File: src/rtl/mem_arb_pkg.sv
// Shared definitions for the unified-memory arbiter: widths, FSM states,
// port identifiers and the wrapping address increment.
package mem_arb_pkg;

  localparam int ADDR_W    = 5;
  localparam int DATA_W    = 16;
  localparam int MAX_LEN_W = 3;

  typedef enum logic [1:0] {
    ST_IDLE  = 2'd0,
    ST_BURST = 2'd1,
    ST_DONE  = 2'd2
  } arb_state_e;

  localparam logic PORT_IF = 1'b0;
  localparam logic PORT_LS = 1'b1;

  localparam logic [MAX_LEN_W-1:0] LEN_ZERO = {MAX_LEN_W{1'b0}};
  localparam logic [MAX_LEN_W-1:0] LEN_ONE  = {{(MAX_LEN_W-1){1'b0}}, 1'b1};
  localparam logic [ADDR_W-1:0]    ADDR_ZERO = {ADDR_W{1'b0}};
  localparam logic [DATA_W-1:0]    DATA_ZERO = {DATA_W{1'b0}};

  // Next word address; the natural ADDR_W-bit overflow gives the 31 -> 0 wrap.
  function automatic logic [ADDR_W-1:0] addr_inc(input logic [ADDR_W-1:0] addr);
    return addr + {{(ADDR_W-1){1'b0}}, 1'b1};
  endfunction

endpackage

File: src/rtl/mem_arb_rr.sv
// Two-requester round-robin picker. The pointer remembers the last winner
// so that on a tie the other port is chosen; it only moves on a grant.
module mem_arb_rr
  import mem_arb_pkg::*;
(
  input  logic clk,
  input  logic rst,
  input  logic req_if,
  input  logic req_ls,
  input  logic en,
  output logic valid,
  output logic winner
);

  logic last_r;

  // Choose the winner from the live requests and the last-winner pointer.
  always_comb begin
    valid  = req_if | req_ls;
    winner = PORT_IF;
    if (req_if && req_ls) begin
      if (last_r == PORT_IF) begin
        winner = PORT_LS;
      end else begin
        winner = PORT_IF;
      end
    end else if (req_ls) begin
      winner = PORT_LS;
    end else begin
      winner = PORT_IF;
    end
  end

  // Pointer register; reset to PORT_LS so that PORT_IF wins the first tie.
  always_ff @(posedge clk) begin
    if (rst) begin
      last_r <= PORT_LS;
    end else if (en) begin
      last_r <= winner;
    end else begin
      last_r <= last_r;
    end
  end

endmodule

File: src/rtl/mem_arbiter.sv
// Scheduler for the single port of the 32x16 unified memory. Arbitrates
// between instruction fetch and load/store, runs one burst at a time
// (one beat per cycle), drives active-low strobes and returns read beats.
module mem_arbiter
  import mem_arb_pkg::*;
(
  input  logic                 clk,
  input  logic                 proc_rst,
  input  logic                 if_req,
  input  logic                 if_we,
  input  logic [ADDR_W-1:0]    if_addr,
  input  logic [MAX_LEN_W-1:0] if_len,
  input  logic [DATA_W-1:0]    if_wdata,
  input  logic                 ls_req,
  input  logic                 ls_we,
  input  logic [ADDR_W-1:0]    ls_addr,
  input  logic [MAX_LEN_W-1:0] ls_len,
  input  logic [DATA_W-1:0]    ls_wdata,
  output logic                 if_gnt,
  output logic                 if_wnext,
  output logic                 if_rvalid,
  output logic [DATA_W-1:0]    if_rdata,
  output logic                 if_done,
  output logic                 ls_gnt,
  output logic                 ls_wnext,
  output logic                 ls_rvalid,
  output logic [DATA_W-1:0]    ls_rdata,
  output logic                 ls_done,
  output logic [ADDR_W-1:0]    mem_addr,
  output logic [DATA_W-1:0]    mem_in,
  output logic                 mem_write,
  output logic                 mem_read,
  input  logic [DATA_W-1:0]    mem_out
);

  arb_state_e           state_r;
  arb_state_e           state_s;
  logic                 owner_r;
  logic                 we_r;
  logic [ADDR_W-1:0]    addr_r;
  logic [MAX_LEN_W-1:0] cnt_r;

  logic                 arb_valid_s;
  logic                 arb_winner_s;
  logic                 grant_s;
  logic                 last_beat_s;
  logic                 sel_we_s;
  logic [ADDR_W-1:0]    sel_addr_s;
  logic [MAX_LEN_W-1:0] sel_len_s;
  logic [DATA_W-1:0]    sel_wdata_s;
  logic [DATA_W-1:0]    own_wdata_s;
  logic                 read_beat_s;

  assign grant_s     = (state_r == ST_IDLE) && arb_valid_s;
  assign last_beat_s = (cnt_r == LEN_ZERO);
  assign read_beat_s = (mem_read == 1'b0);

  mem_arb_rr u_rr (
    .clk    (clk),
    .rst    (proc_rst),
    .req_if (if_req),
    .req_ls (ls_req),
    .en     (grant_s),
    .valid  (arb_valid_s),
    .winner (arb_winner_s)
  );

  // Attributes of the request that wins arbitration this cycle.
  always_comb begin
    sel_we_s    = if_we;
    sel_addr_s  = if_addr;
    sel_len_s   = if_len;
    sel_wdata_s = if_wdata;
    if (arb_winner_s == PORT_LS) begin
      sel_we_s    = ls_we;
      sel_addr_s  = ls_addr;
      sel_len_s   = ls_len;
      sel_wdata_s = ls_wdata;
    end else begin
      sel_we_s    = if_we;
      sel_addr_s  = if_addr;
      sel_len_s   = if_len;
      sel_wdata_s = if_wdata;
    end
  end

  // Write data of the port that owns the running burst.
  always_comb begin
    own_wdata_s = if_wdata;
    if (owner_r == PORT_LS) begin
      own_wdata_s = ls_wdata;
    end else begin
      own_wdata_s = if_wdata;
    end
  end

  // Next state, grant pulses and the write-data advance handshake.
  always_comb begin
    state_s  = state_r;
    if_gnt   = 1'b0;
    ls_gnt   = 1'b0;
    if_wnext = 1'b0;
    ls_wnext = 1'b0;
    case (state_r)
      ST_IDLE: begin
        if (arb_valid_s) begin
          state_s = ST_BURST;
          if (arb_winner_s == PORT_LS) begin
            ls_gnt   = 1'b1;
            ls_wnext = sel_we_s;
          end else begin
            if_gnt   = 1'b1;
            if_wnext = sel_we_s;
          end
        end else begin
          state_s = ST_IDLE;
        end
      end
      ST_BURST: begin
        if (last_beat_s) begin
          state_s = ST_DONE;
        end else begin
          state_s = ST_BURST;
          if (owner_r == PORT_LS) begin
            ls_wnext = we_r;
          end else begin
            if_wnext = we_r;
          end
        end
      end
      ST_DONE: begin
        state_s = ST_IDLE;
      end
      default: begin
        state_s = ST_IDLE;
      end
    endcase
  end

  // FSM state register.
  always_ff @(posedge clk) begin
    if (proc_rst) begin
      state_r <= ST_IDLE;
    end else begin
      state_r <= state_s;
    end
  end

  // Burst bookkeeping and registered memory address/data/strobes.
  always_ff @(posedge clk) begin
    if (proc_rst) begin
      owner_r   <= PORT_IF;
      we_r      <= 1'b0;
      addr_r    <= ADDR_ZERO;
      cnt_r     <= LEN_ZERO;
      mem_addr  <= ADDR_ZERO;
      mem_in    <= DATA_ZERO;
      mem_read  <= 1'b1;
      mem_write <= 1'b1;
    end else begin
      case (state_r)
        ST_IDLE: begin
          if (arb_valid_s) begin
            owner_r   <= arb_winner_s;
            we_r      <= sel_we_s;
            cnt_r     <= sel_len_s;
            addr_r    <= addr_inc(sel_addr_s);
            mem_addr  <= sel_addr_s;
            mem_read  <= sel_we_s;
            mem_write <= ~sel_we_s;
            if (sel_we_s) begin
              mem_in <= sel_wdata_s;
            end
          end else begin
            mem_read  <= 1'b1;
            mem_write <= 1'b1;
          end
        end
        ST_BURST: begin
          if (!last_beat_s) begin
            cnt_r     <= cnt_r - LEN_ONE;
            addr_r    <= addr_inc(addr_r);
            mem_addr  <= addr_r;
            mem_read  <= we_r;
            mem_write <= ~we_r;
            if (we_r) begin
              mem_in <= own_wdata_s;
            end
          end else begin
            mem_read  <= 1'b1;
            mem_write <= 1'b1;
          end
        end
        default: begin
          mem_read  <= 1'b1;
          mem_write <= 1'b1;
        end
      endcase
    end
  end

  // Read-beat capture into the owner's rdata and burst completion pulses.
  always_ff @(posedge clk) begin
    if (proc_rst) begin
      if_rvalid <= 1'b0;
      ls_rvalid <= 1'b0;
      if_rdata  <= DATA_ZERO;
      ls_rdata  <= DATA_ZERO;
      if_done   <= 1'b0;
      ls_done   <= 1'b0;
    end else begin
      if_rvalid <= read_beat_s && (owner_r == PORT_IF);
      ls_rvalid <= read_beat_s && (owner_r == PORT_LS);
      if (read_beat_s && (owner_r == PORT_IF)) begin
        if_rdata <= mem_out;
      end
      if (read_beat_s && (owner_r == PORT_LS)) begin
        ls_rdata <= mem_out;
      end
      if_done <= (state_r == ST_BURST) && last_beat_s && (owner_r == PORT_IF);
      ls_done <= (state_r == ST_BURST) && last_beat_s && (owner_r == PORT_LS);
    end
  end

endmodule

File: config.mk
export PLATFORM = asap7
export DESIGN_NAME = mem_arbiter
export DESIGN_NICKNAME = d
export VERILOG_FILES = /design/src/rtl/mem_arb_pkg.sv /design/src/rtl/mem_arb_rr.sv /design/src/rtl/mem_arbiter.sv
export SDC_FILE = /design/constraint.sdc
export NUM_CORES = 1
export LEC_CHECK = 0
export BUFFER_PORTS_ARGS = -buffer_cell BUFx2_ASAP7_75t_R
export CORE_MARGIN = 1.5
export CORE_UTILIZATION = 57
export CORNER = BC
export CTS_BUF_LIST = BUFx4_ASAP7_75t_R
export DETAILED_ROUTE_END_ITERATION = 7
export PLACE_DENSITY = 0.88
export SYNTH_ARGS = -nofsm -noshare
export SYNTH_HDL_FRONTEND = slang
export SYNTH_HIERARCHICAL = 1
export SYNTH_MINIMUM_KEEP_SIZE = 0
export SYNTH_SLANG_ARGS = --single-unit
export TNS_END_PERCENT = 10
File: constraint.sdc
# times in ps, capacitances in fF
create_clock -name clk -period 374 [get_ports clk]
set_input_delay 37.4 -clock clk [delete_from_list [all_inputs] [get_ports clk]]
set_output_delay 37.4 -clock clk [all_outputs]
set_load 2 [all_outputs]
==> results of run 1 <==
-- how the worst min path moves through the flow --
| stage | startpoint | end | slack (ps) |
|---|---|---|---|
| after global routing | mem_out[13] | ls_rdata[13]$_SDFFE_PP0P_ | 8 |
| after CTS | mem_out[13] | ls_rdata[13]$_SDFFE_PP0P_ | 10 |
| after detailed placement | we_r$_SDFFE_PP0P_ | we_r$_SDFFE_PP0P_ | 44 |
| after global placement | we_r$_SDFFE_PP0P_ | we_r$_SDFFE_PP0P_ | 43 |
| after floorplan | we_r$_SDFFE_PP0P_ | we_r$_SDFFE_PP0P_ | 41 |
| final | mem_out[6] | ls_rdata[6]$_SDFFE_PP0P_ | 10 |
-- cell type report --
| type | instances | area [sq um] |
|---|---|---|
| Clock inverter | 6 | 0.729 |
| Inverter | 77 | 3.46 |
| Multi-Input combinational cell | 241 | 24.5 |
| Sequential cell | 72 | 21.0 |
| Clock buffer | 10 | 1.02 |
| Tap cell | 68 | 1.98 |
| Timing Repair Buffer | 136 | 9.97 |
| Fill cell | 486 | 24.6 |
-- sequential cells by signal, indices dropped and copies added (netlist names) --
| name | count |
|---|---|
| mem_addr | 5 |
| if_rdata | 16 |
| state_r | 2 |
| owner_r | 1 |
| mem_read | 1 |
| we_r | 1 |
| if_rvalid | 1 |
| if_done | 1 |
| ls_done | 1 |
| ls_rdata | 16 |
| mem_write | 1 |
| cnt_r | 3 |
| ls_rvalid | 1 |
| u_rr/last_r | 1 |
| mem_in | 16 |
| addr_r | 5 |
-- per-layer routing --
metal	routed length, um	track usage, %	vias up
M3	540	18.2	285
M7	0	0	-
M6	0	0	0
M1	-	-	1650
M4	138	3.37	90
M5	81	3.79	0
M2	403	18.6	2078
-- worst max-delay path, stage by stage, from the launching register on --
cell      delay, ps
DFFHQNx1         83
INVx3            22
OR3x1            34
INVx1            25
AND2x2           23
BUFx2            16
-- cells in the mapped netlist (all sizes together), types with 2 or more instances --
library cell,instances,share of area [%]
INV,77,6.7
DFFHQN,72,41
OA211,55,12
AO21,46,7.8
NAND2,41,7.1
BUF,29,5.2
AND3,24,4.1
AND2,18,3.0
OA21,9,1.8
OR3,7,1.2
NOR2,6,1.0
AND4,4,0.79
AOI21,4,0.90
AOI221,4,1.6
AO221,3,0.85
AOI211,3,1.0
OAI21,3,0.68
OR2,3,0.56
OR4,3,0.59
AO32,2,0.45
OR5,2,0.45
-- through the flow --
step | hold slack (ps) | cell area (sq um)
3_5_place_dp | 44.0 | 60.9
3_3_place_gp | 43.4 | 60.9
5_1_grt | 7.90 | 62.7
6_report | 10.3 | 62.7
4_1_cts | 9.79 | 62.7
2_1_floorplan | 40.7 | 51.6
-- cell usage in the layout (no fill, tap or decap), types with 4 or more instances in the layout --
cell / instances
NAND2x1: 40
AOI21x1: 4
OA211x2: 55
DFFHQNx1: 72
AOI221x1: 4
BUFx2: 132
BUFx3: 4
AND4x1: 4
BUFx4: 10
OA21x2: 9
AND2x2: 18
NOR2x1: 6
AO21x1: 45
AND3x1: 24
OR3x1: 7
INVx1: 74
-- cell families after synthesis --
family                 after synthesis
AO/OA/AOI/OAI                      129
XOR/XNOR                             2
buffers and inverters              106
flip-flops                          72
AND/OR/NAND/NOR                    110
-- power by group --
part / internal [uW] / leakage (uW) / total [uW] / switching (uW)
sequential: 415 / 0.0116 / 475 / 59.7
clock: 74.2 / 0.00115 / 189 / 115
combinational: 261 / 0.0257 / 521 / 260
==> results.sh, run 1 <==
export IMPL_hold_viol_final=0
export IMPL_post_drt_wl_per_cell_um=1.91
export IMPL_ioPinCount=133
export IMPL_maxCapViolations=0
export IMPL_power_leakage_uw=0.0384
export IMPL_maxSlewViolCount=0
export IMPL_numPortBuffers=132
export IMPL_synth_comb_area_leader="compound AO/OA/AOI/OAI gates"
export IMPL_ys_flop_type="DFFHQNx1"
export IMPL_cts_max_path_buffers=2
export IMPL_start_util_pct=59.2
export IMPL_worstReg2RegStart="state_r[1]$_SDFF_PP0_"
export IMPL_fin_setup_tns_ps=0
export IMPL_skew_ps=3.07
export IMPL_synth_simple_gate_area_share_pct=19.3
export IMPL_vias_per_cell=6.73
export IMPL_drtIter0Drc=102
export IMPL_synth_seq_cells=72
export IMPL_die_y_um=12.5
export IMPL_worstMarginPinSlew_ps=145
export IMPL_p_total_uw=1190
export IMPL_ys_warn_count=33
export IMPL_cts_resized=0
export IMPL_rr_endpoint="mem_in[15]$_SDFFE_PP0P_"
export IMPL_grt_overflow_total=0
export IMPL_period_share_pct=77.8
export IMPL_hp_class="in2reg"
export IMPL_ys_seq_area_share_pct=40.7
export IMPL_drc=0
export IMPL_rsz0062_at_grt="no"
export IMPL_vias=4103
export IMPL_die_w_um=12.5
export IMPL_syn_instance_count=419
export IMPL_min_period_ps=291
export IMPL_drt_wl_total_um=1170
export IMPL_cts_buffers=9
export IMPL_async_reset_ff_share_pct=0
export IMPL_final_antenna_net_count=0
export IMPL_place_inst=594
export IMPL_maxSlewHeadroom_pct=54.8
export IMPL_grt_pass1_wl_um=1840
export IMPL_rows=34
export IMPL_crit_path_end_kind="primary output"
export IMPL_hold_depth=2
export IMPL_cts_setup_buffers=0
export IMPL_fin_util_pct=71.8
export IMPL_synth_xor_xnor_area_share_pct=0.621
export IMPL_holdBufCountCts=0
export IMPL_ir_drop_mv=5.79
export IMPL_die_area_sq_um=157
export IMPL_p_per_area_nw_per_um2=18900
export IMPL_diodes=0
export IMPL_critPathRequiredTime_ps=337
export IMPL_worst_slack_ps=82.9
export IMPL_syn_nets=489
export IMPL_core_area_sq_um=87.2
export IMPL_netlist_area_sq_um=51.6
export IMPL_worstPathArrival_ps=254
export IMPL_outcome="finished, final reports clean"
export IMPL_worst_setup_path_type="reg2out"
export IMPL_pre_cts_slack_ps=114
export IMPL_start_kind="flop"
export IMPL_yosys_area_share_adder_pct=0
export IMPL_cts_tree="done"
export IMPL_synth_compound_area_share_pct=27.5
export IMPL_finalNonFillerCells=610
export IMPL_rrSetupSlack_ps=114
export IMPL_ys_types=35
export IMPL_finalSetupViolCount=0
export IMPL_htreeDepth=3
export IMPL_grt_max_degree=34
export IMPL_clkSinkCount=72
export IMPL_worstSkewPairLatency_ps=47
export IMPL_gp_congestion=0.535
export IMPL_fin_nets=607
export IMPL_crit_end="if_gnt"
export IMPL_clkTransAtPathRegs_ps=20
export IMPL_grtUsageTotal_pct=8.99
export IMPL_synthToLayoutAreaGrowth_pct=21.3
export IMPL_dpl_hpwl_um=889
export IMPL_fmax_ghz=3.44
export IMPL_avgSynthCellArea_sq_um=0.123
export IMPL_firstDrtPassIters=4
export IMPL_drive_above_1_share_pct=45.0
export IMPL_worstPathMaxFanout=19
export IMPL_cp_startpoint="state_r[1]$_SDFF_PP0_"
export IMPL_reg2reg_depth=5
export IMPL_grt_pass1_vias=4009
export IMPL_root_buffer="BUFx4"
No activity file was read; power rests on OpenSTA's default activity.
==> run 2: changes to the inputs <==
Settings changed: ABC_AREA set to 1, CORE_UTILIZATION 57 to 55, PLACE_DENSITY 0.88 to 0.84.
Clock period 374 ps to 270 ps, I/O delays scaled along.
==> run 2 against run 1 <==
Effect of this change:
- die area increased by 13%
- synthesized cell count increased by 15%
- clock power increased by 41%
- sequential cell count unchanged
- cell area increased by 14%
- global-route usage decreased by 0.23 points
- via count increased by 11%
- power increased by 31%
- final cell count increased by 15%
- critical path depth increased by 1
- clock skew increased by 0.21 ps
- first-iteration DRC count decreased by 24%
==> results.sh, run 2 <==
export IMPL_final_common_cell="BUFx2"
export IMPL_ys_types=29
export IMPL_worstMarginPinSlew_ps=96.5
export IMPL_worst_slack_ps=13.5
export IMPL_dpl_hpwl_um=988
export IMPL_maxSlewHeadroom_pct=69.8
export IMPL_placed_area_sq_um=68.4
export IMPL_netlist_area_sq_um=58.2
export IMPL_ys_flop_type="DFFHQNx1"
export IMPL_top_regs="if_rdata x16, ls_rdata x16, mem_in x16"
export IMPL_fin_area_sq_um=71.6
export IMPL_drtIter0Drc=78
export IMPL_numPortBuffers=132
export IMPL_ys_seq_area_share_pct=36.1
export IMPL_whs_ps=4.17
export IMPL_synth_area_leader_cell="DFFHQNx1"
export IMPL_firstDrtPassIters=3
export IMPL_yosysMostFrequentCell="INVx1"
export IMPL_root_buffer="BUFx4"
export IMPL_hold_start="ls_len[2]"
export IMPL_pre_cts_slack_ps=32.2
export IMPL_period_share_pct=95.0
export IMPL_clkSinkCount=72
export IMPL_yosys_top_cells_area="DFFHQNx1 36%, NAND2x1 9.3%, OA211x2 7.0%"
export IMPL_syn_instance_count=483
export IMPL_critPathRequiredTime_ps=243
export IMPL_maxCapViolations=0
export IMPL_htreeDepth=3
export IMPL_vias_per_cell=6.44
export IMPL_p_per_area_nw_per_um2=21700
export IMPL_cp_slowest_stage_delay_ps=45
export IMPL_rsz0062_at_grt="no"
export IMPL_finalSetupViolCount=0
export IMPL_drc=0
export IMPL_cts_max_path_buffers=2
export IMPL_reg2reg_depth=8
export IMPL_die_area_sq_um=176
export IMPL_async_reset_ff_share_pct=0
export IMPL_rows=37
export IMPL_post_drt_wl_per_cell_um=1.83
export IMPL_worstHoldEndpoint="cnt_r[2]$_SDFFE_PP0P_"
export IMPL_final_antenna_net_count=0
export IMPL_grt_max_degree=34
export IMPL_hp_class="in2reg"
export IMPL_start_kind="flop"
export IMPL_worstSkewPairLatency_ps=48
export IMPL_yosysTopAreaCellShare_pct=36.1
export IMPL_rr_endpoint="mem_in[14]$_SDFFE_PP0P_"
export IMPL_ir_drop_mv=7.22
export IMPL_crit_chain="OAI21x1 > INVx2 > INVx1 > BUFx3 > AND2x2 > BUFx2"
export IMPL_grt_overflow_total=0
export IMPL_outcome="finished, final reports clean"
export IMPL_min_period_ps=256
export IMPL_fmax_ghz=3.90
export IMPL_register_area_sq_um=21.0
export IMPL_cts_tree="done"
export IMPL_fin_nets=695
export IMPL_cp_slowest_cell="DFFHQNx1"
export IMPL_core_area_sq_um=102
export IMPL_clkTransAtPathRegs_ps=20
export IMPL_maxSlewViolCount=0
export IMPL_num_fill_cells=576
export IMPL_fin_setup_tns_ps=0
export IMPL_worstPathArrival_ps=230
export IMPL_die_y_um=13.3
export IMPL_yosys_top_cells_count="77 x INVx1, 72 x DFFHQNx1, 62 x NAND2x1"
export IMPL_hold_depth=4
export IMPL_crit_buf_inv=4
export IMPL_worstReg2RegStart="u_rr/last_r$_SDFFE_PP1P_"
export IMPL_worst_setup_path_type="reg2out"
export IMPL_synth_seq_cells=72
export IMPL_synthToLayoutAreaGrowth_pct=23.1
export IMPL_skew_ps=3.28
export IMPL_multi_input_area_sq_um=30.9
export IMPL_ys_warn_count=33
export IMPL_grt_pass1_wl_um=2050
export IMPL_grtUsageTotal_pct=8.75
export IMPL_diodes=0
export IMPL_hold_viol_final=0
export IMPL_ioPinCount=133
export IMPL_vias=4535
export IMPL_cts_setup_buffers=0
export IMPL_worstPathMaxFanout=21
export IMPL_gp_congestion=0.561
export IMPL_power_leakage_uw=0.0432
export IMPL_avgSynthCellArea_sq_um=0.120
export IMPL_rrSetupSlack_ps=50
export IMPL_crit_path_end_kind="primary output"
export IMPL_start_util_pct=56.7
export IMPL_critical_path_top_delay_family="buffers and inverters"
export IMPL_cts_buffers=9
export IMPL_grt_pass1_vias=4307
export IMPL_die_w_um=13.3
export IMPL_syn_nets=553
export IMPL_drt_wl_total_um=1290
export IMPL_mostFrequentLayoutCells="150 x BUFx2, 76 x INVx1, 72 x DFFHQNx1"
export IMPL_drive_above_1_share_pct=46.0
## run 2: cell type report
| type | instances | share of cell area (%) |
|---|---|---|
| multi-input cells | 298 | 43.2 |
| flip-flops and latches | 72 | 29.3 |
| repair buffers | 163 | 16.9 |
| inverters | 81 | 5.05 |
| well taps | 74 | 3.01 |
| clock buffers | 9 | 1.28 |
| clock inverters | 7 | 1.22 |
## run 2: how the worst max path moves through the flow
| stage | startpoint | end | slack (ps) | depth (start not counted) |
|---|---|---|---|---|
| after floorplan | u_rr/last_r$_SDFFE_PP1P_ | mem_in[5]$_SDFFE_PP0P_ | 65 | 10 |
| after global placement | if_req | mem_in[4]$_SDFFE_PP0P_ | 39 | 10 |
| after detailed placement | if_req | mem_in[8]$_SDFFE_PP0P_ | 32 | 10 |
| after CTS | state_r[1]$_SDFF_PP0_ | if_wnext | 16 | 6 |
| after global routing | state_r[1]$_SDFF_PP0_ | if_wnext | 5 | 6 |
| final | u_rr/last_r$_SDFFE_PP1P_ | if_gnt | 14 | 6 |
## run 2: through the flow
step / std cells / utilization (%) / power [uW]
floorplan: 483 / - / 1180
global placement: 670 / 66.7 / 1290
detailed placement: 670 / 66.7 / 1300
CTS: 704 / 69.9 / 1560
global route: 704 / 69.9 / 1610
finish: 704 / 69.9 / 1560
## run 2: kinds of logic (layout without fill, tap and decap cells)
kind of cell	after synthesis	after routing	synth area share, %
XOR/XNOR	2	2	0.552
flip-flops	72	72	36.1
AND/OR/NAND/NOR	135	135	21.4
buffers and inverters	113	260	10.9
AO/OA/AOI/OAI	161	161	31.0
## run 2: per-layer routing
layer,part of all wire (%),vias up,routed length (um),track usage [%]
M2,36,2327,470,18.9
M4,9.4,83,121,2.57
M6,0,0,0,0
M5,6.7,0,86,4.10
M1,-,1853,-,-
M7,0,-,0,0
M3,47,272,610,17.2
## run 2: power breakdown
part	leakage [uW]	total (uW)	switching [uW]	internal, uW
registers	0.0116	590	52.6	537
logic	0.0304	701	391	310
clock network	0.00120	266	167	98.8
total	0.0432	1560	611	946
## run 2: worst reg2reg max path, delay by kind of cell (launching register included)
kind / cells / stage delay [ps]
buffers and inverters: 2 / 55
flip-flops: 1 / 45
AO/OA/AOI/OAI: 5 / 84
AND/OR/NAND/NOR: 1 / 22
## run 2: what timing repair did
| action | 4_1_cts | 5_1_grt |
|---|---|---|
| hold endpoints to repair | 33 | 0 |
| setup endpoints to repair | 3 | 0 |
| hold buffers | 18 | 0 |
| gates resized for setup | 3 | 0 |
